This design was run with modified .lib files in place of the original ASAP7 PDK's. Gate delays, capacitances and power were changed (see the excerpt below), so these are not the results of the original ASAP7. The PDK's .lef, .gds and wire RC files are unchanged.

`src/rtl/slowclk_bank.sv`:
```
// slowclk_bank: a bank of independent programmable clock dividers.
// Each channel produces a one-cycle tick every N enabled cycles and a
// 50 % square wave. Divisor writes take effect only at a period
// boundary, so no channel ever emits a runt period. A global sync
// restarts and phase-aligns every channel.
module slowclk_bank #(
  parameter  int CHANNELS    = 4,
  parameter  int WIDTH       = 28,
  parameter  int DEFAULT_DIV = 1,
  localparam int CH_W        = (CHANNELS > 1) ? $clog2(CHANNELS) : 1
) (
  input  logic                clk,
  input  logic                reset,
  input  logic [CHANNELS-1:0] en,
  input  logic                sync,
  input  logic                load,
  input  logic [CH_W-1:0]     load_ch,
  input  logic [WIDTH-1:0]    load_div,
  output logic [CHANNELS-1:0] tick,
  output logic [CHANNELS-1:0] slowclk,
  output logic [CHANNELS-1:0] div_pending
);

  genvar gi;
  generate
    for (gi = 0; gi < CHANNELS; gi++) begin : ch_g
      logic [WIDTH-1:0] n_q, n_d;      // active divisor
      logic [WIDTH-1:0] p_q, p_d;      // divisor waiting for a period boundary
      logic [WIDTH-1:0] c_q, c_d;      // cycle counter within the period
      logic             pend_q, pend_d;
      logic             tick_q, tick_d;
      logic             slow_q, slow_d;
      logic             wr;
      logic             tc;

      // An index that matches no channel (load_ch >= CHANNELS) selects nothing.
      assign wr = load && (load_ch == CH_W'(gi));
      // Terminal count: the last enabled cycle of the current period.
      assign tc = en[gi] && (n_q != '0) && (c_q == n_q - WIDTH'(1));

      // Next-state logic: sync, then halted channel, then terminal count, then counting.
      always_comb begin
        n_d    = n_q;
        p_d    = p_q;
        c_d    = c_q;
        pend_d = pend_q;
        slow_d = slow_q;
        tick_d = 1'b0;
        if (sync) begin
          // Restart: drop the partial count; any queued or same-cycle
          // write becomes active immediately.
          c_d    = '0;
          slow_d = 1'b0;
          pend_d = 1'b0;
          if (wr)          n_d = load_div;
          else if (pend_q) n_d = p_q;
        end else if (n_q == '0) begin
          // Halted channel has no period to finish, so a queued divisor
          // activates on the very next edge.
          c_d = '0;
          if (wr) begin
            p_d    = load_div;
            pend_d = 1'b1;
          end else if (pend_q) begin
            n_d    = p_q;
            pend_d = 1'b0;
          end
        end else if (tc) begin
          // Period boundary: emit the tick and swap in a new divisor. A
          // write landing on this edge skips the pending stage.
          c_d    = '0;
          tick_d = 1'b1;
          slow_d = ~slow_q;
          pend_d = 1'b0;
          if (wr)          n_d = load_div;
          else if (pend_q) n_d = p_q;
        end else begin
          if (en[gi]) c_d = c_q + WIDTH'(1);
          if (wr) begin
            p_d    = load_div;
            pend_d = 1'b1;
          end
        end
      end

      // Channel state registers with synchronous active-low reset.
      always_ff @(posedge clk) begin
        if (!reset) begin
          n_q    <= WIDTH'(DEFAULT_DIV);
          p_q    <= '0;
          c_q    <= '0;
          pend_q <= 1'b0;
          tick_q <= 1'b0;
          slow_q <= 1'b0;
        end else begin
          n_q    <= n_d;
          p_q    <= p_d;
          c_q    <= c_d;
          pend_q <= pend_d;
          tick_q <= tick_d;
          slow_q <= slow_d;
        end
      end

      assign tick[gi]        = tick_q;
      assign slowclk[gi]     = slow_q;
      assign div_pending[gi] = pend_q;
    end
  endgenerate

endmodule
```
`config.mk`:
```
export PLATFORM = asap7
export DESIGN_NAME = slowclk_bank
export DESIGN_NICKNAME = d
export VERILOG_FILES = /design/src/rtl/slowclk_bank.sv
export SDC_FILE = /design/constraint.sdc
export NUM_CORES = 1
export LEC_CHECK = 0
export BC_NLDM_LIB_FILES = /design/modified/asap7sc7p5t_AO_RVT_FF_nldm_211120.lib /design/modified/asap7sc7p5t_INVBUF_RVT_FF_nldm_220122.lib /design/modified/asap7sc7p5t_OA_RVT_FF_nldm_211120.lib /design/modified/asap7sc7p5t_SIMPLE_RVT_FF_nldm_211120.lib /design/modified/asap7sc7p5t_SEQ_RVT_FF_nldm_220123.lib
export BUFFER_PORTS_ARGS = -buffer_cell BUFx2_ASAP7_75t_R
export CAP_MARGIN = 20
export CORE_ASPECT_RATIO = 1.4
export CORE_MARGIN = 2
export CORE_UTILIZATION = 27
export CORNER = BC
export CTS_CLUSTER_SIZE = 30
export DETAILED_ROUTE_END_ITERATION = 6
export PLACE_DENSITY = 0.52
export SYNTH_ARGS = -nofsm -noshare
export SYNTH_HDL_FRONTEND = slang
export SYNTH_SLANG_ARGS = --single-unit
```
`constraint.sdc`:
```
# times in ps, capacitances in fF
create_clock -name clk -period 399 [get_ports clk]
set_input_delay 39.9 -clock clk [delete_from_list [all_inputs] [get_ports clk]]
set_output_delay 39.9 -clock clk [all_outputs]
set_load 0.5 [all_outputs]
```
`asap7_excerpts/config.mk`:
```
# Excerpt of asap7/config.mk
# The design's config.mk overrides what is set with ?=.
export DONT_USE_CELLS          = *x1p*_ASAP7* *xp*_ASAP7*
export DONT_USE_CELLS          += SDF* ICG*
export MIN_ROUTING_LAYER       ?= M2
export MIN_CLK_ROUTING_LAYER   ?= M4
export MAX_ROUTING_LAYER       ?= M7
```
`asap7_excerpts/tech.lef`:
```
# Excerpt of asap7/lef/asap7_tech_1x_201209.lef
LAYER M1
  TYPE ROUTING ;
  DIRECTION VERTICAL ;
  PITCH 0.036 ;
  WIDTH 0.018 ;
END M1
LAYER M2
  TYPE ROUTING ;
  DIRECTION HORIZONTAL ;
  WIDTH 0.018 ;
  PITCH 0.045 0.036 ;
END M2
LAYER M3
  TYPE ROUTING ;
  DIRECTION VERTICAL ;
  PITCH 0.036 ;
  WIDTH 0.018 ;
END M3
LAYER M4
  TYPE ROUTING ;
  DIRECTION HORIZONTAL ;
  PITCH 0.048 ;
  WIDTH 0.024 ;
END M4
LAYER M5
  TYPE ROUTING ;
  DIRECTION VERTICAL ;
  PITCH 0.048 ;
  WIDTH 0.024 ;
END M5
LAYER M6
  TYPE ROUTING ;
  DIRECTION HORIZONTAL ;
  PITCH 0.064 ;
  WIDTH 0.032 ;
END M6
LAYER M7
  TYPE ROUTING ;
  DIRECTION VERTICAL ;
  PITCH 0.064 ;
  WIDTH 0.032 ;
  TYPE ROUTING ;
  DIRECTION VERTICAL ;
END M7
# Excerpt of asap7/lef/asap7sc7p5t_28_R_1x_220121a.lef
SITE asap7sc7p5t
  CLASS CORE ;
  SIZE 0.054 BY 0.270 ;
END asap7sc7p5t
```
`asap7_excerpts/setRC.tcl`:
```
# Excerpt of asap7/setRC.tcl
# Resistance in kohm and capacitance in fF, per um of wire. Final timing uses extracted values instead.
set_layer_rc -layer M2 -resistance 4.62311E-02 -capacitance 1.84542E-01
set_layer_rc -layer M3 -resistance 3.63251E-02 -capacitance 1.53955E-01
set_layer_rc -layer M4 -resistance 2.03083E-02 -capacitance 1.89434E-01
set_layer_rc -layer M5 -resistance 1.93005E-02 -capacitance 1.71593E-01
set_layer_rc -layer M6 -resistance 1.18619E-02 -capacitance 1.76146E-01
set_layer_rc -layer M7 -resistance 1.25311E-02 -capacitance 1.47030E-01
set_wire_rc -signal -resistance 3.23151E-02 -capacitance 1.73323E-01
set_wire_rc -clock -resistance 5.13971E-02 -capacitance 1.44549E-01
```
`asap7_excerpts/modified/cells.lib`:
```
/* modified .lib: these are not the original PDK's values */
/* Excerpt of the modified library that the flow read. Cells: for some kinds of gate, the type with
   the most total area after synthesis of the first run. It also covers part of the worst setup path
   after synthesis of the first run. Some of that path's arcs have their delay table, with only the
   index points near the path's slews and loads. Where several tables fit an arc's edges, the
   slowest sets its delay; tables that set no delay on this path are left out. Further tables are
   examples, with their first few index points only. All files have the units and conditions of the
   first. Everything else is left out. */
/* /design/modified/asap7sc7p5t_AO_RVT_FF_nldm_211120.lib (modified) */
library (asap7sc7p5t_AO_RVT_FF_nldm_211120) {
  delay_model : table_lookup;
  capacitive_load_unit (1,ff);
  leakage_power_unit : "1pW";
  time_unit : "1ps";
  voltage_unit : "1V";
  input_threshold_pct_fall : 50;
  input_threshold_pct_rise : 50;
  nom_voltage : 0.77;
  output_threshold_pct_fall : 50;
  output_threshold_pct_rise : 50;
  slew_lower_threshold_pct_fall : 10;
  slew_lower_threshold_pct_rise : 10;
  slew_upper_threshold_pct_fall : 90;
  slew_upper_threshold_pct_rise : 90;
  lu_table_template (delay_template_7x7_x1) {
    variable_1 : input_net_transition;
    variable_2 : total_output_net_capacitance;
  }
  cell (AO21x1_ASAP7_75t_R) {
    area : 0.08748;
    leakage_power () {
      value : 141.066;
    }
    pin (Y) {
      direction : output;
      function : "(A1 * A2) + (B)";
      timing () {
        related_pin : "A1";
        timing_sense : positive_unate;
        timing_type : combinational;
        cell_rise (delay_template_7x7_x1) {
          index_1 ("5, 10, 20");
          index_2 ("0.72, 1.44");
          values ( \
            "10.0905, 11.952", \
            "10.809, 12.6735", \
            "11.9986, 13.8972" \
          );
        }
      }
    }
    pin (A1) {
      direction : input;
      capacitance : 0.589008;
      rise_capacitance : 0.589008;
      fall_capacitance : 0.581017;
    }
    pin (A2) {
      direction : input;
      capacitance : 0.602464;
      rise_capacitance : 0.602464;
      fall_capacitance : 0.602301;
    }
    pin (B) {
      direction : input;
      capacitance : 0.60274;
      rise_capacitance : 0.595477;
      fall_capacitance : 0.60274;
    }
  }
}
/* /design/modified/asap7sc7p5t_INVBUF_RVT_FF_nldm_220122.lib (modified) */
library (asap7sc7p5t_INVBUF_RVT_FF_nldm_211120) {
  lu_table_template (delay_template_7x7_x1) {
    variable_1 : input_net_transition;
    variable_2 : total_output_net_capacitance;
  }
  cell (BUFx2_ASAP7_75t_R) {
    area : 0.0729;
    leakage_power () {
      value : 105.244;
    }
    pin (Y) {
      direction : output;
      function : "A";
      timing () {
        related_pin : "A";
        timing_sense : positive_unate;
        timing_type : combinational;
        cell_rise (delay_template_7x7_x1) {
          index_1 ("40, 80, 160");
          index_2 ("5.76, 11.52");
          values ( \
            "27.2907, 35.1222", \
            "32.3042, 40.0777", \
            "38.8072, 46.5747" \
          );
        }
      }
    }
    pin (A) {
      direction : input;
      capacitance : 0.721303;
      rise_capacitance : 0.721303;
      fall_capacitance : 0.720883;
    }
  }
  cell (INVx1_ASAP7_75t_R) {
    area : 0.04374;
    leakage_power () {
      value : 63.9278;
    }
    pin (Y) {
      direction : output;
      function : "!A";
      timing () {
        related_pin : "A";
        timing_sense : negative_unate;
        timing_type : combinational;
        cell_rise (delay_template_7x7_x1) {
          index_1 ("5, 10, 20");
          index_2 ("0.72, 1.44");
          values ( \
            "6.17767, 8.52665", \
            "7.93568, 10.5269", \
            "10.4236, 13.8655" \
          );
        }
      }
    }
    pin (A) {
      direction : input;
      capacitance : 0.786273;
      rise_capacitance : 0.78623;
      fall_capacitance : 0.786273;
    }
  }
}
/* /design/modified/asap7sc7p5t_OA_RVT_FF_nldm_211120.lib (modified) */
library (asap7sc7p5t_OA_RVT_FF_nldm_211120) {
  lu_table_template (delay_template_7x7_x1) {
    variable_1 : input_net_transition;
    variable_2 : total_output_net_capacitance;
  }
  power_lut_template (power_template_7x7_x1) {
    variable_1 : input_transition_time;
    variable_2 : total_output_net_capacitance;
  }
  cell (OA211x2_ASAP7_75t_R) {
    area : 0.11664;
    leakage_power () {
      value : 193.371;
    }
    pin (Y) {
      direction : output;
      function : "(A1 * B * C) + (A2 * B * C)";
      timing () {
        related_pin : "A2";
        timing_sense : positive_unate;
        timing_type : combinational;
        cell_rise (delay_template_7x7_x1) {
          index_1 ("20, 40, 80");
          index_2 ("1.44, 2.88, 5.76");
          values ( \
            "21.798, 24.4974, 29.0055", \
            "25.7563, 28.5237, 33.1154", \
            "30.9908, 33.7926, 38.3362" \
          );
        }
      }
      internal_power () {
        related_pin : "C";
        when : "(!A1 * A2 * B)";
        rise_power (power_template_7x7_x1) {
          index_1 ("5, 10, 20");
          index_2 ("1.44, 2.88");
          values ( \
            "0.154797, 0.158844", \
            "0.153362, 0.157272", \
            "0.15158, 0.154883" \
          );
        }
      }
    }
    pin (A1) {
      direction : input;
      capacitance : 0.660223;
      rise_capacitance : 0.6547;
      fall_capacitance : 0.660223;
    }
    pin (A2) {
      direction : input;
      capacitance : 0.695911;
      rise_capacitance : 0.695482;
      fall_capacitance : 0.695911;
    }
    pin (B) {
      direction : input;
      capacitance : 0.533161;
      rise_capacitance : 0.533161;
      fall_capacitance : 0.524955;
    }
    pin (C) {
      direction : input;
      capacitance : 0.545658;
      rise_capacitance : 0.545658;
      fall_capacitance : 0.535753;
    }
  }
}
/* /design/modified/asap7sc7p5t_SIMPLE_RVT_FF_nldm_211120.lib (modified) */
library (asap7sc7p5t_SIMPLE_RVT_FF_nldm_250407) {
  lu_table_template (delay_template_7x7) {
    variable_1 : input_net_transition;
    variable_2 : total_output_net_capacitance;
  }
  power_lut_template (power_template_7x7) {
    variable_1 : input_transition_time;
    variable_2 : total_output_net_capacitance;
  }
  cell (AND3x1_ASAP7_75t_R) {
    area : 0.08748;
    cell_leakage_power : 104.461;
    leakage_power () {
      value : 104.461;
    }
    pin (Y) {
      direction : output;
      function : "(A * B * C)";
    }
    pin (A) {
      direction : input;
      capacitance : 0.712121;
      rise_capacitance : 0.71114;
      fall_capacitance : 0.712121;
    }
    pin (B) {
      direction : input;
      capacitance : 0.667567;
      rise_capacitance : 0.667567;
      fall_capacitance : 0.655391;
    }
    pin (C) {
      direction : input;
      capacitance : 0.703505;
      rise_capacitance : 0.703505;
      fall_capacitance : 0.690491;
    }
  }
  cell (AND4x1_ASAP7_75t_R) {
    area : 0.10206;
    pin (Y) {
      direction : output;
      function : "(A * B * C * D)";
      timing () {
        related_pin : "D";
        timing_sense : positive_unate;
        timing_type : combinational;
        cell_rise (delay_template_7x7) {
          index_1 ("10, 20, 40");
          index_2 ("0.72, 1.44");
          values ( \
            "21.6948, 24.5216", \
            "22.7141, 25.5405", \
            "24.1215, 27.0178" \
          );
        }
      }
    }
    pin (A) {
      direction : input;
      capacitance : 0.716773;
      rise_capacitance : 0.715463;
      fall_capacitance : 0.716773;
    }
    pin (B) {
      direction : input;
      capacitance : 0.669106;
      rise_capacitance : 0.669106;
      fall_capacitance : 0.657614;
    }
    pin (C) {
      direction : input;
      capacitance : 0.667201;
      rise_capacitance : 0.667201;
      fall_capacitance : 0.654689;
    }
    pin (D) {
      direction : input;
      capacitance : 0.686761;
      rise_capacitance : 0.686761;
      fall_capacitance : 0.673454;
    }
  }
  cell (NAND2x1_ASAP7_75t_R) {
    area : 0.08748;
    cell_leakage_power : 115.376;
    leakage_power () {
      value : 115.376;
    }
    pin (Y) {
      direction : output;
      function : "(!A) + (!B)";
      timing () {
        related_pin : "A";
        timing_sense : negative_unate;
        timing_type : combinational;
        cell_rise (delay_template_7x7) {
          index_1 ("10, 20, 40");
          index_2 ("5.76, 11.52, 23.04");
          values ( \
            "23.4608, 38.9693, 69.8771", \
            "26.9809, 42.5317, 73.4847", \
            "34.1598, 49.7107, 80.6697" \
          );
        }
      }
    }
    pin (A) {
      direction : input;
      capacitance : 1.29478;
      rise_capacitance : 1.29478;
      fall_capacitance : 1.25437;
    }
    pin (B) {
      direction : input;
      capacitance : 1.29666;
      rise_capacitance : 1.29473;
      fall_capacitance : 1.29666;
    }
  }
  cell (NOR2x1_ASAP7_75t_R) {
    area : 0.08748;
    cell_leakage_power : 70.1855;
    leakage_power () {
      value : 70.1855;
    }
    pin (Y) {
      direction : output;
      function : "(!A * !B)";
      timing () {
        related_pin : "A";
        timing_sense : negative_unate;
        timing_type : combinational;
        cell_rise (delay_template_7x7) {
          index_1 ("5, 10, 20");
          index_2 ("0.72, 1.44");
          values ( \
            "5.56019, 7.10824", \
            "6.55892, 8.15638", \
            "7.8456, 9.75021" \
          );
        }
      }
    }
    pin (A) {
      direction : input;
      capacitance : 0.980496;
      rise_capacitance : 0.947475;
      fall_capacitance : 0.980496;
    }
    pin (B) {
      direction : input;
      capacitance : 0.993771;
      rise_capacitance : 0.993771;
      fall_capacitance : 0.992007;
    }
  }
  cell (OR3x1_ASAP7_75t_R) {
    area : 0.08748;
    cell_leakage_power : 122.315;
    leakage_power () {
      value : 122.315;
    }
    pin (Y) {
      direction : output;
      function : "(A) + (B) + (C)";
    }
    pin (A) {
      direction : input;
      capacitance : 0.745212;
      rise_capacitance : 0.745212;
      fall_capacitance : 0.743812;
    }
    pin (B) {
      direction : input;
      capacitance : 0.699033;
      rise_capacitance : 0.685664;
      fall_capacitance : 0.699033;
    }
    pin (C) {
      direction : input;
      capacitance : 0.736746;
      rise_capacitance : 0.721806;
      fall_capacitance : 0.736746;
    }
  }
  cell (OR4x1_ASAP7_75t_R) {
    area : 0.10206;
    pin (Y) {
      direction : output;
      function : "(A) + (B) + (C) + (D)";
      timing () {
        related_pin : "D";
        timing_sense : positive_unate;
        timing_type : combinational;
        cell_fall (delay_template_7x7) {
          index_1 ("5, 10");
          index_2 ("0.72, 1.44");
          values ( \
            "20.1271, 22.4005", \
            "20.7552, 23.0269" \
          );
        }
      }
    }
    pin (A) {
      direction : input;
      capacitance : 0.7489;
      rise_capacitance : 0.7489;
      fall_capacitance : 0.747133;
    }
    pin (B) {
      direction : input;
      capacitance : 0.699555;
      rise_capacitance : 0.686444;
      fall_capacitance : 0.699555;
    }
    pin (C) {
      direction : input;
      capacitance : 0.698061;
      rise_capacitance : 0.683619;
      fall_capacitance : 0.698061;
    }
    pin (D) {
      direction : input;
      capacitance : 0.718705;
      rise_capacitance : 0.703004;
      fall_capacitance : 0.718705;
    }
  }
  cell (XNOR2x2_ASAP7_75t_R) {
    area : 0.16038;
    cell_leakage_power : 231.548;
    leakage_power () {
      value : 231.548;
    }
    pin (Y) {
      direction : output;
      function : "(A * B) + (!A * !B)";
      timing () {
        related_pin : "B";
        timing_sense : negative_unate;
        timing_type : combinational;
        when : "!A";
        cell_fall (delay_template_7x7) {
          index_1 ("5, 10, 20");
          index_2 ("1.44, 2.88");
          values ( \
            "30.2088, 33.4003", \
            "31.6849, 34.8701", \
            "34.0346, 37.2214" \
          );
        }
      }
      internal_power () {
        related_pin : "B";
        rise_power (power_template_7x7) {
          index_1 ("5, 10");
          index_2 ("1.44, 2.88");
          values ( \
            "0.909695, 0.924051", \
            "0.901004, 0.914501" \
          );
        }
      }
    }
    pin (A) {
      direction : input;
      capacitance : 1.26622;
      rise_capacitance : 1.25872;
      fall_capacitance : 1.26622;
    }
    pin (B) {
      direction : input;
      capacitance : 1.18678;
      rise_capacitance : 1.18678;
      fall_capacitance : 1.07431;
    }
  }
}
/* /design/modified/asap7sc7p5t_SEQ_RVT_FF_nldm_220123.lib (modified) */
library (asap7sc7p5t_SEQ_RVT_FF_nldm_220123) {
  lu_table_template (delay_template_7x7) {
    variable_1 : input_net_transition;
    variable_2 : total_output_net_capacitance;
  }
  power_lut_template (passive_power_template_7x1) {
    variable_1 : input_transition_time;
  }
  cell (DFFHQNx1_ASAP7_75t_R) {
    area : 0.2916;
    leakage_power () {
      value : 269.749;
    }
    pin (QN) {
      direction : output;
      function : "IQN";
      timing () {
        related_pin : "CLK";
        timing_sense : non_unate;
        timing_type : rising_edge;
        cell_rise (delay_template_7x7) {
          index_1 ("5, 10");
          index_2 ("2.88, 5.76, 11.52, 23.04");
          values ( \
            "31.8997, 38.7371, 50.7058, 73.5106", \
            "33.0541, 39.907, 51.8855, 74.6816" \
          );
        }
      }
    }
    pin (CLK) {
      direction : input;
      capacitance : 0.652512;
      rise_capacitance : 0.646811;
      fall_capacitance : 0.652512;
      internal_power () {
        when : "(!D * !QN)";
        fall_power (passive_power_template_7x1) {
          index_1 ("5, 10, 20");
          values ( \
            "0.408765, 0.405466, 0.402529" \
          );
        }
      }
    }
    pin (D) {
      direction : input;
      capacitance : 0.776687;
      rise_capacitance : 0.776687;
      fall_capacitance : 0.77407;
    }
    ff (IQN,IQNN) {
      clocked_on : "CLK";
      next_state : "!D";
    }
  }
}
```
Results with the modified .lib:
* Word level (Yosys, flattened, before mapping)
Index checks and enable logic that the tools add are counted.
** Storage, ports and cells
- Register bits :: 348
- Bits in latches :: 0
- Bits in writable memories :: 0
- Bits in read-only memories :: 0
- Input bits :: 38
- Output and inout bits :: 12
- Logic and storage cells :: 163
- Memories :: 0
** Cells by class
- $add $sub $neg :: 8
- Multipliers :: 0
- Divide/modulo/power cells :: 0
- Magnitude comparators :: 0
- Equal/unequal tests :: 15
- Shifts and indexed selects :: 0
- Multiplexer cells :: 56
- Bitwise gates (word level) :: 10
- Reduce and logical (&&, ||, !) cells :: 50
** Operator list (number)
- $mux 28 :: 36
- $add 28x1->28 const B :: 4
- $eq 28x28->1 :: 4
- $logic_not 28->1 :: 4
- $reduce_bool 28->1 :: 4
- $sub 28x1->28 const B :: 4
- $reduce_and 2->1 :: 12
- $reduce_bool 3->1 :: 8
- $mux 1 :: 20
- $reduce_or 4->1 :: 4
- $logic_and 1x1->1 :: 12
- $ne 3x3->1 const B :: 4
- $reduce_or 3->1 :: 4
- $not 1->1 :: 10
- $ne 2x1->1 const B :: 4
- $eq 2x2->1 const B :: 2
- $eq 2x1->1 const B :: 1
- $logic_not 2->1 :: 1
- $reduce_or 2->1 :: 1

* Depth between registers and ports, before layout
Gate-level depths: netlist of the first run.
- Word-level depth :: 6
- Mapped depth :: 13
- Gate-level depth less buffers :: 8

* Worst setup path before layout of the first run
No wires, ideal clock.
- Path type :: reg-to-reg
- From :: register ch_g[3].n_q[0]
- To :: register ch_g[3].p_q[10]
- Setup time :: 11.4 ps
- Arrival :: 319.9 ps
- Data required time :: 387.6 ps
- Path slack :: 67.7 ps
- Stages on the path, launching flop included :: 12
- Buffers on the path :: 3
- Clock period less this slack :: 331.3 ps
- Cell sequence :: DFFHQNx1 > AND5x1 > BUFx3 > AND4x1 > AND4x1 > XNOR2x2 > OR5x1 > OR4x1 > BUFx3 > NAND2x1 > BUFx2 > OA211x2
** On the way
- Longest elaborated chain between the ends :: 5
- Elaborated cells between the ends (all ways) :: 9
- Classes of those cells :: add/sub (1); eq/ne (2); mux (1); reduce/logical (5)
** RTL lines
- start, declared :: line 27 : logic [WIDTH-1:0] n_q, n_d;
- start signal, assigned :: line 89 : n_q <= WIDTH'(DEFAULT_DIV);
- start signal, assigned :: line 96 : n_q <= n_d;
- $sub 28x1->28 or $reduce_bool 28->1 (tied branches) :: line 39 : assign tc = en[gi] && (n_q != '0) && (c_q == n_q - WIDTH'(1));
- $eq 28x28->1 or $logic_and 1x1->1 (tied branches) :: line 39
- $logic_and 1x1->1 :: line 39
- $ne 2x1->1 (no line)
- $reduce_and 2->1 (no line)
- end signal, assigned :: line 97 : p_q <= p_d;
- end, declared :: line 28 : logic [WIDTH-1:0] p_q, p_d;
Several ways; a longest one is shown, not always the timed one.
A chain may end at the register's enable or synchronous reset.

* Worst setup path in the final report of the first run
- From :: register ch_g[1].n_q[2]
- To :: register ch_g[1].p_q[22]
** On the way
- Longest elaborated chain between the ends :: 5
- Elaborated cells between the ends (all ways) :: 9
- Classes of those cells :: add/sub (1); eq/ne (2); mux (1); reduce/logical (5)
** RTL lines (line)
- start, declared :: 27
- start signal, assigned :: 89
- start signal, assigned :: 96
- $sub 28x1->28 or $reduce_bool 28->1 (tied branches) :: 39
- $eq 28x28->1 or $logic_and 1x1->1 (tied branches) :: 39
- $logic_and 1x1->1 :: 39
- $ne 2x1->1 (no line)
- $reduce_and 2->1 (no line)
- end signal, assigned :: 97
- end, declared :: 28
Several ways; a longest one is shown, not always the timed one.

* Cells and area after synthesis of the first run, for the excerpt's cell types
** Instances and area
- DFFHQNx1 :: number 348, area of all instances 101.477 um2
- OA211x2 :: number 264, area of all instances 30.793 um2
- XNOR2x2 :: number 123, area of all instances 19.727 um2
- AND3x1 :: number 202, area of all instances 17.671 um2
- OR3x1 :: number 173, area of all instances 15.134 um2
- AO21x1 :: number 166, area of all instances 14.522 um2
- BUFx2 :: number 160, area of all instances 11.664 um2
- INVx1 :: number 259, area of all instances 11.329 um2
- NAND2x1 :: number 81, area of all instances 7.086 um2
- AND4x1 :: number 58, area of all instances 5.919 um2
- OR4x1 :: number 30, area of all instances 3.062 um2
- NOR2x1 :: number 27, area of all instances 2.362 um2
- types not in the excerpt (28) :: number 514, area of all instances 71.602 um2
- total :: number 2405, area of all instances 312.347 um2

* Slew, load and delay along the worst setup path after synthesis of the first run
No wires, ideal clock.
** Start of the path
- Path type :: reg-to-reg
- Clock arrival at the launching flip-flop :: 0.0 ps
** Arcs
- DFFHQNx1 :: timing arc CLK -> QN, edge in and out rise -> rise, input slew 0.0 ps, output load 6.26 fF, arc delay 38.6 ps
- AND5x1 :: timing arc A -> Y, edge in and out rise -> rise, input slew 33.6 ps, output load 2.67 fF, arc delay 36.0 ps
- BUFx3 :: timing arc A -> Y, edge in and out rise -> rise, input slew 23.3 ps, output load 6.93 fF, arc delay 22.1 ps
- AND4x1 :: timing arc B -> Y, edge in and out rise -> rise, input slew 17.2 ps, output load 2.29 fF, arc delay 27.8 ps
- AND4x1 :: timing arc D -> Y, edge in and out rise -> rise, input slew 19.4 ps, output load 1.19 fF, arc delay 24.5 ps
- XNOR2x2 :: timing arc B -> Y, edge in and out rise -> fall, input slew 13.0 ps, output load 0.60 fF, arc delay 30.5 ps
- OR5x1 :: timing arc B -> Y, edge in and out fall -> fall, input slew 8.0 ps, output load 0.72 fF, arc delay 22.3 ps
- OR4x1 :: timing arc D -> Y, edge in and out fall -> fall, input slew 8.9 ps, output load 0.87 fF, arc delay 21.1 ps
- BUFx3 :: timing arc A -> Y, edge in and out fall -> fall, input slew 8.4 ps, output load 6.04 fF, arc delay 17.8 ps
- NAND2x1 :: timing arc A -> Y, edge in and out fall -> rise, input slew 13.2 ps, output load 7.01 fF, arc delay 27.9 ps
- BUFx2 :: timing arc A -> Y, edge in and out rise -> rise, input slew 47.9 ps, output load 6.95 fF, arc delay 29.9 ps
- OA211x2 :: timing arc A2 -> Y, edge in and out rise -> rise, input slew 24.3 ps, output load 0.78 fF, arc delay 21.4 ps
** At the end point
- Arrival :: 319.9 ps
- Data required time :: 387.6 ps
- Path slack :: 67.7 ps

Results with the modified .lib:
==> impl_metrics.env, run 1 <==
export IMPL_insertedDiodeCount=0
export IMPL_yosysTopAreaCell="DFFHQNx1"
export IMPL_yosys_top_cells_area="DFFHQNx1, OA211x2, XNOR2x2, AND3x1, OR3x1"
export IMPL_port_buffers=49
export IMPL_initial_core_util_pct=27.26
export IMPL_finalNonFillerCells=2744
export IMPL_critPathCaptureType="flip-flop"
export IMPL_fmax_ghz=2.649
export IMPL_ys_flop_type="DFFHQNx1"
export IMPL_status="completed"
export IMPL_dieHeight_um=44.24
export IMPL_setup_violations=0
export IMPL_grt_ovfl_total=0
export IMPL_routed_wl_um=7303
export IMPL_vias=21870
export IMPL_clkTransAtPathRegs_ps=22
export IMPL_hp_class="in2reg"
export IMPL_synthTopCellsByCount="DFFHQNx1, OA211x2, INVx1"
export IMPL_die_w_um=32.75
export IMPL_final_nets=2400
export IMPL_p_per_area_mw_per_mm2=7108
export IMPL_synth_async_sr_flop_share_pct=0
export IMPL_yosysMostFrequentCell="DFFHQNx1"
export IMPL_cp_max_fo=28
export IMPL_clk_path_buf_depth=3
export IMPL_grt_max_degree=65
export IMPL_postCtsSetupBuffers=0
export IMPL_cts_root_buf="BUFx8"
export IMPL_final_hold_violation_count=0
export IMPL_multi_input_area_um2=185.3
export IMPL_ys_types=40
export IMPL_finalWeightedCongestion=0.5853
export IMPL_first_pass_iters=4
export IMPL_skew_ps=9.633
export IMPL_dieArea_mm2=0.001449
export IMPL_n_fill_cell=5146
export IMPL_critPathRequiredTime_ps=470
export IMPL_stdcell_area_um2=327.2
export IMPL_viasPerCell=7.969
export IMPL_netlist_area_leader_share_pct=32.49
export IMPL_cp_common_cell="AND5x2"
export IMPL_dr_first_iter_drc_count=586
export IMPL_syn_inst=2405
export IMPL_critPathMaxStageDelay_ps=49
export IMPL_fin_crit_ps=377.5
export IMPL_fin_setup_tns_ps=0
export IMPL_rsz0062_at_grt="no"
export IMPL_yosysSeqAreaShare_pct=32.49
export IMPL_remaining_drc_errors=0
export IMPL_power_leakage_nw=362.7
export IMPL_tightest_slew_ps=196.0
export IMPL_ant_nets=0
export IMPL_syn_to_final_growth_pct=4.771
export IMPL_seq_area_um2=101.5
export IMPL_yosysWarnings=1
export IMPL_clk_latency_ps=78
export IMPL_grt_first_pass_wirelength_um=11030
export IMPL_dp_cells=2681
export IMPL_ir_drop_mv=3.623
export IMPL_ios=50
export IMPL_dpl_worst_slack_ps=31.84
export IMPL_start_kind="flip-flop"
export IMPL_postPlaceCellArea_um2=316.5
export IMPL_syn_area_um2=312.3
export IMPL_syn_avg_cell_area_um2=0.1299
export IMPL_path_class="reg2reg"
export IMPL_max_slew_margin_pct=38.75
export IMPL_maxCapViolCount=0
export IMPL_numClockSinks=348
export IMPL_fin_ws_ps=21.55
export IMPL_dp_hpwl_um=5273
export IMPL_rows=148
export IMPL_htreeDepth=1
export IMPL_ys_ff_latch=348
export IMPL_cts_repair_resized=0
export IMPL_syn_num_nets=2443
export IMPL_cts_tree="built"
export IMPL_ctsHoldBuffers=32
export IMPL_grt_pass1_vias=19890
export IMPL_cp_slowest_cell="AND4x2"
export IMPL_drive_above_1_share_pct=34.93
export IMPL_cts_buffers=18
export IMPL_routedWlPerCell_um=2.661
export IMPL_final_max_slew_viol_count=0
export IMPL_arrival_ps=448
export IMPL_fin_crit_sh_pct=94.60
export IMPL_grt_usage_pct=5.817
export IMPL_utilization_pct=28.56
export IMPL_core_area_mm2=0.001146
export IMPL_path_cells="AND4x2, AND3x1, AND4x1, XNOR2x2, AND5x2, AND5x2, BUFx6f, NOR2x2, OA211x2"
-- worst max-delay path, delay by kind of cell (launching register included) --
family / cells / cell delay, ps
xor+xnor: 1 / 29
compound gates: 1 / 35
buf+inv: 1 / 26
flops: 1 / 38
simple gates: 6 / 225
-- cells by family after synthesis --
family	count (synthesis)	share of synthesized area (%)
xor+xnor	209	10.73
flops	348	32.49
simple gates	771	23.48
buf+inv	446	8.192
compound gates	631	25.10
-- per-layer routing --
layer	vias to the layer above	global-route usage (%)	part of all wire, %	wire length, um
M7	-	0	0	0
M4	79	0.8036	5.7	414
M6	0	0	0.014	1
M1	8500	-	-	-
M3	869	13.29	54	3946
M2	12420	12.69	38	2810
M5	2	0.9770	1.8	131
-- metrics by stage --
step           power (mW)  hold slack [ps]
3_5_place_dp        1.374            36.33
2_1_floorplan       1.296            33.79
5_1_grt             2.399            6.219
3_3_place_gp        1.371            35.69
6_report            2.326            8.190
4_1_cts             2.341           0.2771
-- area by class of cell --
class / instances / area share, %
Sequential cell: 348 / 31.01
Multi-Input combinational cell: 1611 / 56.62
Timing Repair Buffer: 124 / 3.047
Tap cell: 371 / 3.306
Inverter: 259 / 3.462
Clock inverter: 8 / 0.4812
Clock buffer: 23 / 2.076
-- layout by cell type, fill, tap and decap left out, types with 4 or more instances in the layout --
cell type,instances
XNOR2x2,123
AO211x2,55
OR3x1,173
OA211x2,264
AND3x1,202
XOR2x2,86
NOR3x1,12
NAND3x1,15
OA21x2,16
DFFHQNx1,348
AO21x1,166
AOI21x1,22
AND5x1,32
AOI211x1,29
BUFx3,39
AO32x1,4
BUFx2,80
OAI21x1,35
AND2x2,71
NAND2x1,81
AO221x1,28
NOR2x1,27
BUFx16f,16
AND5x2,4
AND4x1,58
OR4x1,30
BUFx6f,5
OR2x2,42
OR5x1,19
INVx1,259
-- report_power, final --
part           internal (mW)  switching, mW
Combinational          0.198          0.330
Clock                  0.374          0.597
Sequential             0.770         0.0554
Total                   1.34          0.983
-- sequential cells by signal, indices dropped and copies added, names as in the netlist --
| name | flops |
|---|---|
| ch_g.c_q | 112 |
| ch_g.n_q | 112 |
| ch_g.p_q | 112 |
| ch_g.pend_q | 4 |
| ch_g.slow_q | 4 |
| ch_g.tick_q | 4 |
-- worst paths after layout --
check / startpoint / end / slack (ps) / depth (start not counted)
min: load_ch[0] / ch_g[0].pend_q$_SDFFE_PP0P_ / 8 / 5
min reg2reg: ch_g[0].n_q[4]$_SDFFE_PN0P_ / ch_g[0].n_q[4]$_SDFFE_PN0P_ / 36 / 1
max reg2reg: ch_g[1].n_q[2]$_SDFFE_PN0P_ / ch_g[1].p_q[22]$_SDFFE_PN0P_ / 22 / 9
max: ch_g[1].n_q[2]$_SDFFE_PN0P_ / ch_g[1].p_q[22]$_SDFFE_PN0P_ / 22 / 9
(Power assumes the default switching activity.)
==> run 2: changes to the inputs <==
==> constraint.sdc (replaced) <==
# times in ps, capacitances in fF
create_clock -name clk -period 399 [get_ports clk]
set_input_delay 0 -clock clk [delete_from_list [all_inputs] [get_ports clk]]
set_output_delay 0 -clock clk [all_outputs]
set_load 0.5 [all_outputs]
Results with the modified .lib:
==> run 2 against run 1 <==
Compared with the run above: clock skew grew 0.39 ps; routed wire length grew 1.1%; total power shrank 1.0%; combinational power grew 5.1%; via count grew 2.1%; final cell count grew 5.4%.
==> impl_metrics.env, run 2 (synthesis gave the netlist of run 1 again) <==
export IMPL_routedWlPerCell_um=2.555
export IMPL_cts_repair_resized=0
export IMPL_rsz0062_at_grt="no"
export IMPL_grt_usage_pct=5.891
export IMPL_hp_class="in2reg"
export IMPL_cp_max_fo=28
export IMPL_sw_frac_of_total_pct=42.19
export IMPL_dieArea_mm2=0.001449
export IMPL_rows=148
export IMPL_clk_path_buf_depth=3
export IMPL_path_class="reg2reg"
export IMPL_dr_first_iter_drc_count=659
export IMPL_reg2reg_slack_ps=14
export IMPL_top_regs="ch_g.c_q: 112 flops, ch_g.n_q: 112 flops, ch_g.p_q: 112 flops"
export IMPL_ant_nets=0
export IMPL_ios=50
export IMPL_start_kind="flip-flop"
export IMPL_fin_crit_sh_pct=96.47
export IMPL_p_sw_mw=0.9714
export IMPL_maxCapViolCount=0
export IMPL_grt_first_pass_wirelength_um=11220
export IMPL_grt_ovfl_total=0
export IMPL_p_int_mw=1.331
export IMPL_total_power_mw=2.302
export IMPL_numClockSinks=348
export IMPL_fin_setup_tns_ps=0
export IMPL_viasPerCell=7.721
export IMPL_holdWs_ps=4.621
export IMPL_initial_core_util_pct=27.26
export IMPL_p_seq_share_pct=35.9
export IMPL_core_area_mm2=0.001146
export IMPL_final_max_slew_viol_count=0
export IMPL_stdcell_area_um2=337.4
export IMPL_final_nets=2547
export IMPL_die_w_um=32.75
export IMPL_clk_latency_ps=78
export IMPL_final_hold_violation_count=0
export IMPL_syn_to_final_growth_pct=8.020
export IMPL_whs_path_depth=6
export IMPL_min_to="ch_g[3].n_q[24]$_SDFFE_PN0P_"
export IMPL_clkTransAtPathRegs_ps=18
export IMPL_min_from="load_div[24]"
export IMPL_status="completed"
export IMPL_ctsHoldBuffers=178
export IMPL_dieHeight_um=44.24
export IMPL_final_common_cell="DFFHQNx1"
export IMPL_routed_wl_um=7386
export IMPL_critPathCaptureType="flip-flop"
export IMPL_critPathRequiredTime_ps=465
export IMPL_first_pass_iters=5
export IMPL_setup_violations=0
export IMPL_final_cell_mix="DFFHQNx1, OA211x2, INVx1"
export IMPL_power_leakage_nw=370.8
export IMPL_max_slew_margin_pct=26.84
export IMPL_insertedDiodeCount=0
export IMPL_ir_drop_mv=3.473
export IMPL_fin_crit_ps=384.9
export IMPL_reg2reg_depth=10
export IMPL_cts_root_buf="BUFx8"
export IMPL_cts_buffers=18
export IMPL_arrival_ps=451
export IMPL_vias=22320
export IMPL_p_comb_share_pct=24.1
export IMPL_reg2reg_from="ch_g[3].n_q[0]$_SDFFE_PN1P_"
export IMPL_dp_hpwl_um=5200
export IMPL_grt_pass1_vias=20260
export IMPL_skew_ps=10.02
export IMPL_port_buffers=49
export IMPL_postCtsSetupBuffers=0
export IMPL_tightest_slew_ps=234.1
export IMPL_postPlaceCellArea_um2=316.9
export IMPL_cts_tree="built"
export IMPL_grt_max_degree=143
export IMPL_drive_above_1_share_pct=38.73
export IMPL_fmax_ghz=2.598
export IMPL_clkPwrFrac_pct=40.0
export IMPL_p_per_area_mw_per_mm2=6824
export IMPL_finalWeightedCongestion=0.5817
export IMPL_remaining_drc_errors=0
export IMPL_r2r_end="ch_g[3].p_q[17]$_SDFFE_PN0P_"
export IMPL_htreeDepth=1
[run 2: cell types whose count changed in the layout (fill, tap and decap cells not counted), sizes merged]
cell / change
BUF: +148
CKINVDC: -1
[run 2: worst max path at each step]
stage | start | to | slack [ps] | depth (start not counted)
2_1_floorplan | ch_g[3].n_q[0]$_SDFFE_PN1P_ | ch_g[3].p_q[10]$_SDFFE_PN0P_ | 68 | 11
3_3_place_gp | ch_g[1].n_q[7]$_SDFFE_PN0P_ | ch_g[1].p_q[11]$_SDFFE_PN0P_ | 35 | 9
3_5_place_dp | ch_g[1].n_q[7]$_SDFFE_PN0P_ | ch_g[1].n_q[25]$_SDFFE_PN0P_ | 33 | 8
4_1_cts | ch_g[3].n_q[0]$_SDFFE_PN1P_ | ch_g[3].p_q[3]$_SDFFE_PN0P_ | 20 | 10
5_1_grt | ch_g[3].n_q[0]$_SDFFE_PN1P_ | ch_g[3].p_q[17]$_SDFFE_PN0P_ | 6 | 10
6_report | ch_g[3].n_q[0]$_SDFFE_PN1P_ | ch_g[3].p_q[17]$_SDFFE_PN0P_ | 14 | 10
[run 2: layer usage]
metal | up-vias | routed length, um | global-route usage [%]
M7 | - | 0 | 0
M6 | 0 | 0 | 0
M5 | 0 | 165 | 1.132
M4 | 91 | 473 | 0.8774
M3 | 938 | 3950 | 13.29
M2 | 12500 | 2796 | 12.88
M1 | 8795 | - | -
[run 2: through the flow]
step,instances,util [%],setup slack [ps]
final,2891,29.45,14.09
after global routing,2891,29.45,5.632
after CTS,2891,29.45,20.43
after detailed placement,2682,27.66,32.63
after global placement,2681,27.65,34.54
after floorplan,2405,-,67.67
[run 2: critical path, cell delays in order, from the launching register on]
cell and delay [ps]:
DFFHQNx1 43, AND5x1 58, AND5x2 45, XNOR2x2 34, AND2x2 14, OR5x1 25, OR4x1 45, NAND2x1 21
BUFx3 35, OA211x2 27, BUFx2 13
[run 2: power by group through the flow]
| stage | Combinational [mW] | Clock (mW) | Sequential (mW) |
|---|---|---|---|
| after global placement | 0.517 | 0 | 0.854 |
| after CTS | 0.555 | 0.934 | 0.827 |
| after detailed placement | 0.521 | 0 | 0.854 |
| after global routing | 0.581 | 0.969 | 0.828 |
| final | 0.556 | 0.920 | 0.826 |
| after floorplan | 0.452 | 0 | 0.843 |
[run 2: area by class of cell]
cell class | count | area [um^2]
Fill cell | 5169 | 808.4
Multi-Input combinational cell | 1611 | 185.3
Sequential cell | 348 | 101.5
Inverter | 259 | 11.33
Clock buffer | 24 | 6.430
Tap cell | 371 | 10.82
Clock inverter | 7 | 1.064
Timing Repair Buffer | 271 | 21.00
==> run 3: changes to the inputs <==
- BUFFER_PORTS_ARGS: -buffer_cell BUFx2_ASAP7_75t_R -> default
- DONT_BUFFER_PORTS: default -> 1
Results with the modified .lib:
==> run 3 against run 2 <==
Compared with the run above: register-to-register slack is essentially flat; clock skew is 1.8 ps lower; via count is 1.4% higher; cell area grew 0.37%; critical path depth fell by 1; largest power group unchanged.
==> impl_metrics.env, run 3 (synthesis gave the netlist of run 1 again) <==
export IMPL_status="completed"
export IMPL_grt_usage_pct=6.125
export IMPL_path_class="reg2reg"
export IMPL_dr_first_iter_drc_count=534
export IMPL_holdWs_ps=7.823
export IMPL_arrival_ps=456
export IMPL_cp_slowest_cell="AND5x2"
export IMPL_grt_first_pass_wirelength_um=11510
export IMPL_cp_max_fo=28
export IMPL_skew_ps=8.254
export IMPL_start_kind="flip-flop"
export IMPL_cts_tree="built"
export IMPL_ant_nets=0
export IMPL_dieArea_mm2=0.001449
export IMPL_total_power_mw=2.360
export IMPL_routedWlPerCell_um=2.661
export IMPL_path_delay_family="simple AND/OR/NAND/NOR gates"
export IMPL_p_per_area_mw_per_mm2=6970
export IMPL_hp_class="in2reg"
export IMPL_power_leakage_nw=373.0
export IMPL_cts_root_buf="BUFx8"
export IMPL_postPlaceCellArea_um2=313.3
export IMPL_top_regs="ch_g.c_q: 112 flops, ch_g.n_q: 112 flops, ch_g.p_q: 112 flops"
export IMPL_htreeDepth=1
export IMPL_die_w_um=32.75
export IMPL_insertedDiodeCount=0
export IMPL_max_slew_margin_pct=14.91
export IMPL_final_cell_mix="DFFHQNx1, OA211x2, INVx1"
export IMPL_clk_path_buf_depth=3
export IMPL_finalWeightedCongestion=0.6036
export IMPL_maxCapViolCount=0
export IMPL_clkTransAtPathRegs_ps=19
export IMPL_path_buf_inv=1
export IMPL_final_max_slew_viol_count=0
export IMPL_cts_buffers=18
export IMPL_cp_common_cell="AND5x2"
export IMPL_critPathMaxStageDelay_ps=51
export IMPL_final_hold_violation_count=0
export IMPL_syn_to_final_growth_pct=8.416
export IMPL_routed_wl_um=7728
export IMPL_rows=148
export IMPL_critPathCaptureType="flip-flop"
export IMPL_final_common_cell="DFFHQNx1"
export IMPL_grt_ovfl_total=0
export IMPL_core_area_mm2=0.001146
export IMPL_clk_latency_ps=75
export IMPL_remaining_drc_errors=0
export IMPL_initial_core_util_pct=27.26
export IMPL_first_pass_iters=5
export IMPL_fmax_ghz=2.605
export IMPL_rsz0062_at_grt="no"
export IMPL_dieHeight_um=44.24
export IMPL_ir_drop_mv=3.412
export IMPL_dp_hpwl_um=5175
export IMPL_fin_setup_tns_ps=0
export IMPL_ctsHoldBuffers=238
export IMPL_drive_above_1_share_pct=39.04
export IMPL_port_buffers=0
export IMPL_grt_pass1_vias=20670
export IMPL_setup_violations=0
export IMPL_ios=50
export IMPL_fin_crit_ps=383.9
export IMPL_postCtsSetupBuffers=0
export IMPL_vias=22640
export IMPL_viasPerCell=7.796
export IMPL_final_nets=2560
export IMPL_n_fill_cell=5247
export IMPL_numClockSinks=348
export IMPL_critPathRequiredTime_ps=471
export IMPL_tightest_slew_ps=272.3
export IMPL_grt_max_degree=125
export IMPL_stdcell_area_um2=338.6
export IMPL_path_cells="AND4x2, AND3x1, AND4x1, XNOR2x2, AND5x2, AND5x2, NOR2x2, OA211x2, BUFx2"
export IMPL_fin_crit_sh_pct=96.22
export IMPL_utilization_pct=29.55
## run 3: changes by cell type in the layout (fill, tap and decap cells not counted), sizes merged
cell,before,now
CKINVDC,2,0
INV,264,263
BUF,295,311
## run 3: worst paths after layout
path                                      from                           end  slack (ps)  depth (start not counted)
setup / recovery   ch_g[1].n_q[0]$_SDFFE_PN1P_  ch_g[1].p_q[16]$_SDFFE_PN0P_          15                          9
hold / removal                    load_div[26]  ch_g[3].n_q[26]$_SDFFE_PN0P_           8                          6
setup reg to reg   ch_g[1].n_q[0]$_SDFFE_PN1P_  ch_g[1].p_q[16]$_SDFFE_PN0P_          15                          9
hold reg to reg   ch_g[0].n_q[23]$_SDFFE_PN0P_  ch_g[0].n_q[23]$_SDFFE_PN0P_          39                          1
## run 3: area by class of cell
cell class                 count  area [um^2]  area share, %
multi-input combinational   1611        185.3          54.71
sequential                   348        101.5          29.97
timing repair buffer         284        21.88          6.463
inverter                     259        11.33          3.345
tap                          371        10.82          3.195
clock buffer                  27        7.494          2.213
clock inverter                 4       0.3499         0.1033
## run 3: report_power, final
| part | switching, mW | internal, mW |
|---|---|---|
| clock | 0.572 | 0.399 |
| sequential | 0.0547 | 0.771 |
| combinational | 0.345 | 0.218 |
| total | 0.972 | 1.39 |
## run 3: worst register-to-register path, delay by kind of cell (launching register included)
| family | cells | stage delay [ps] |
|---|---|---|
| AOI/OAI and AO/OA | 1 | 40 |
| and+or+nand+nor | 6 | 257 |
| xor gates and xnor gates | 1 | 30 |
| DFF | 1 | 38 |
| buffers and inverters | 1 | 16 |
## run 3: metal layers
metal  share of wire [%]  global-route usage (%)  wire (um)  vias to the layer above
M7                     0                       0          0                        -
M6                     0                       0          0                        0
M5                   2.7                   1.384        211                        0
M2                    36                   12.57       2820                    12690
M4                   6.2                  0.9907        479                      123
M1                     -                       -          -                     8821
M3                    55                   14.29       4218                     1012
## run 3: metrics by stage
stage               setup slack [ps]  instances
finish                         15.07       2904
global route                   5.676       2904
CTS                            18.78       2904
detailed placement             25.89       2635
global placement               29.22       2633
floorplan                      67.67       2405
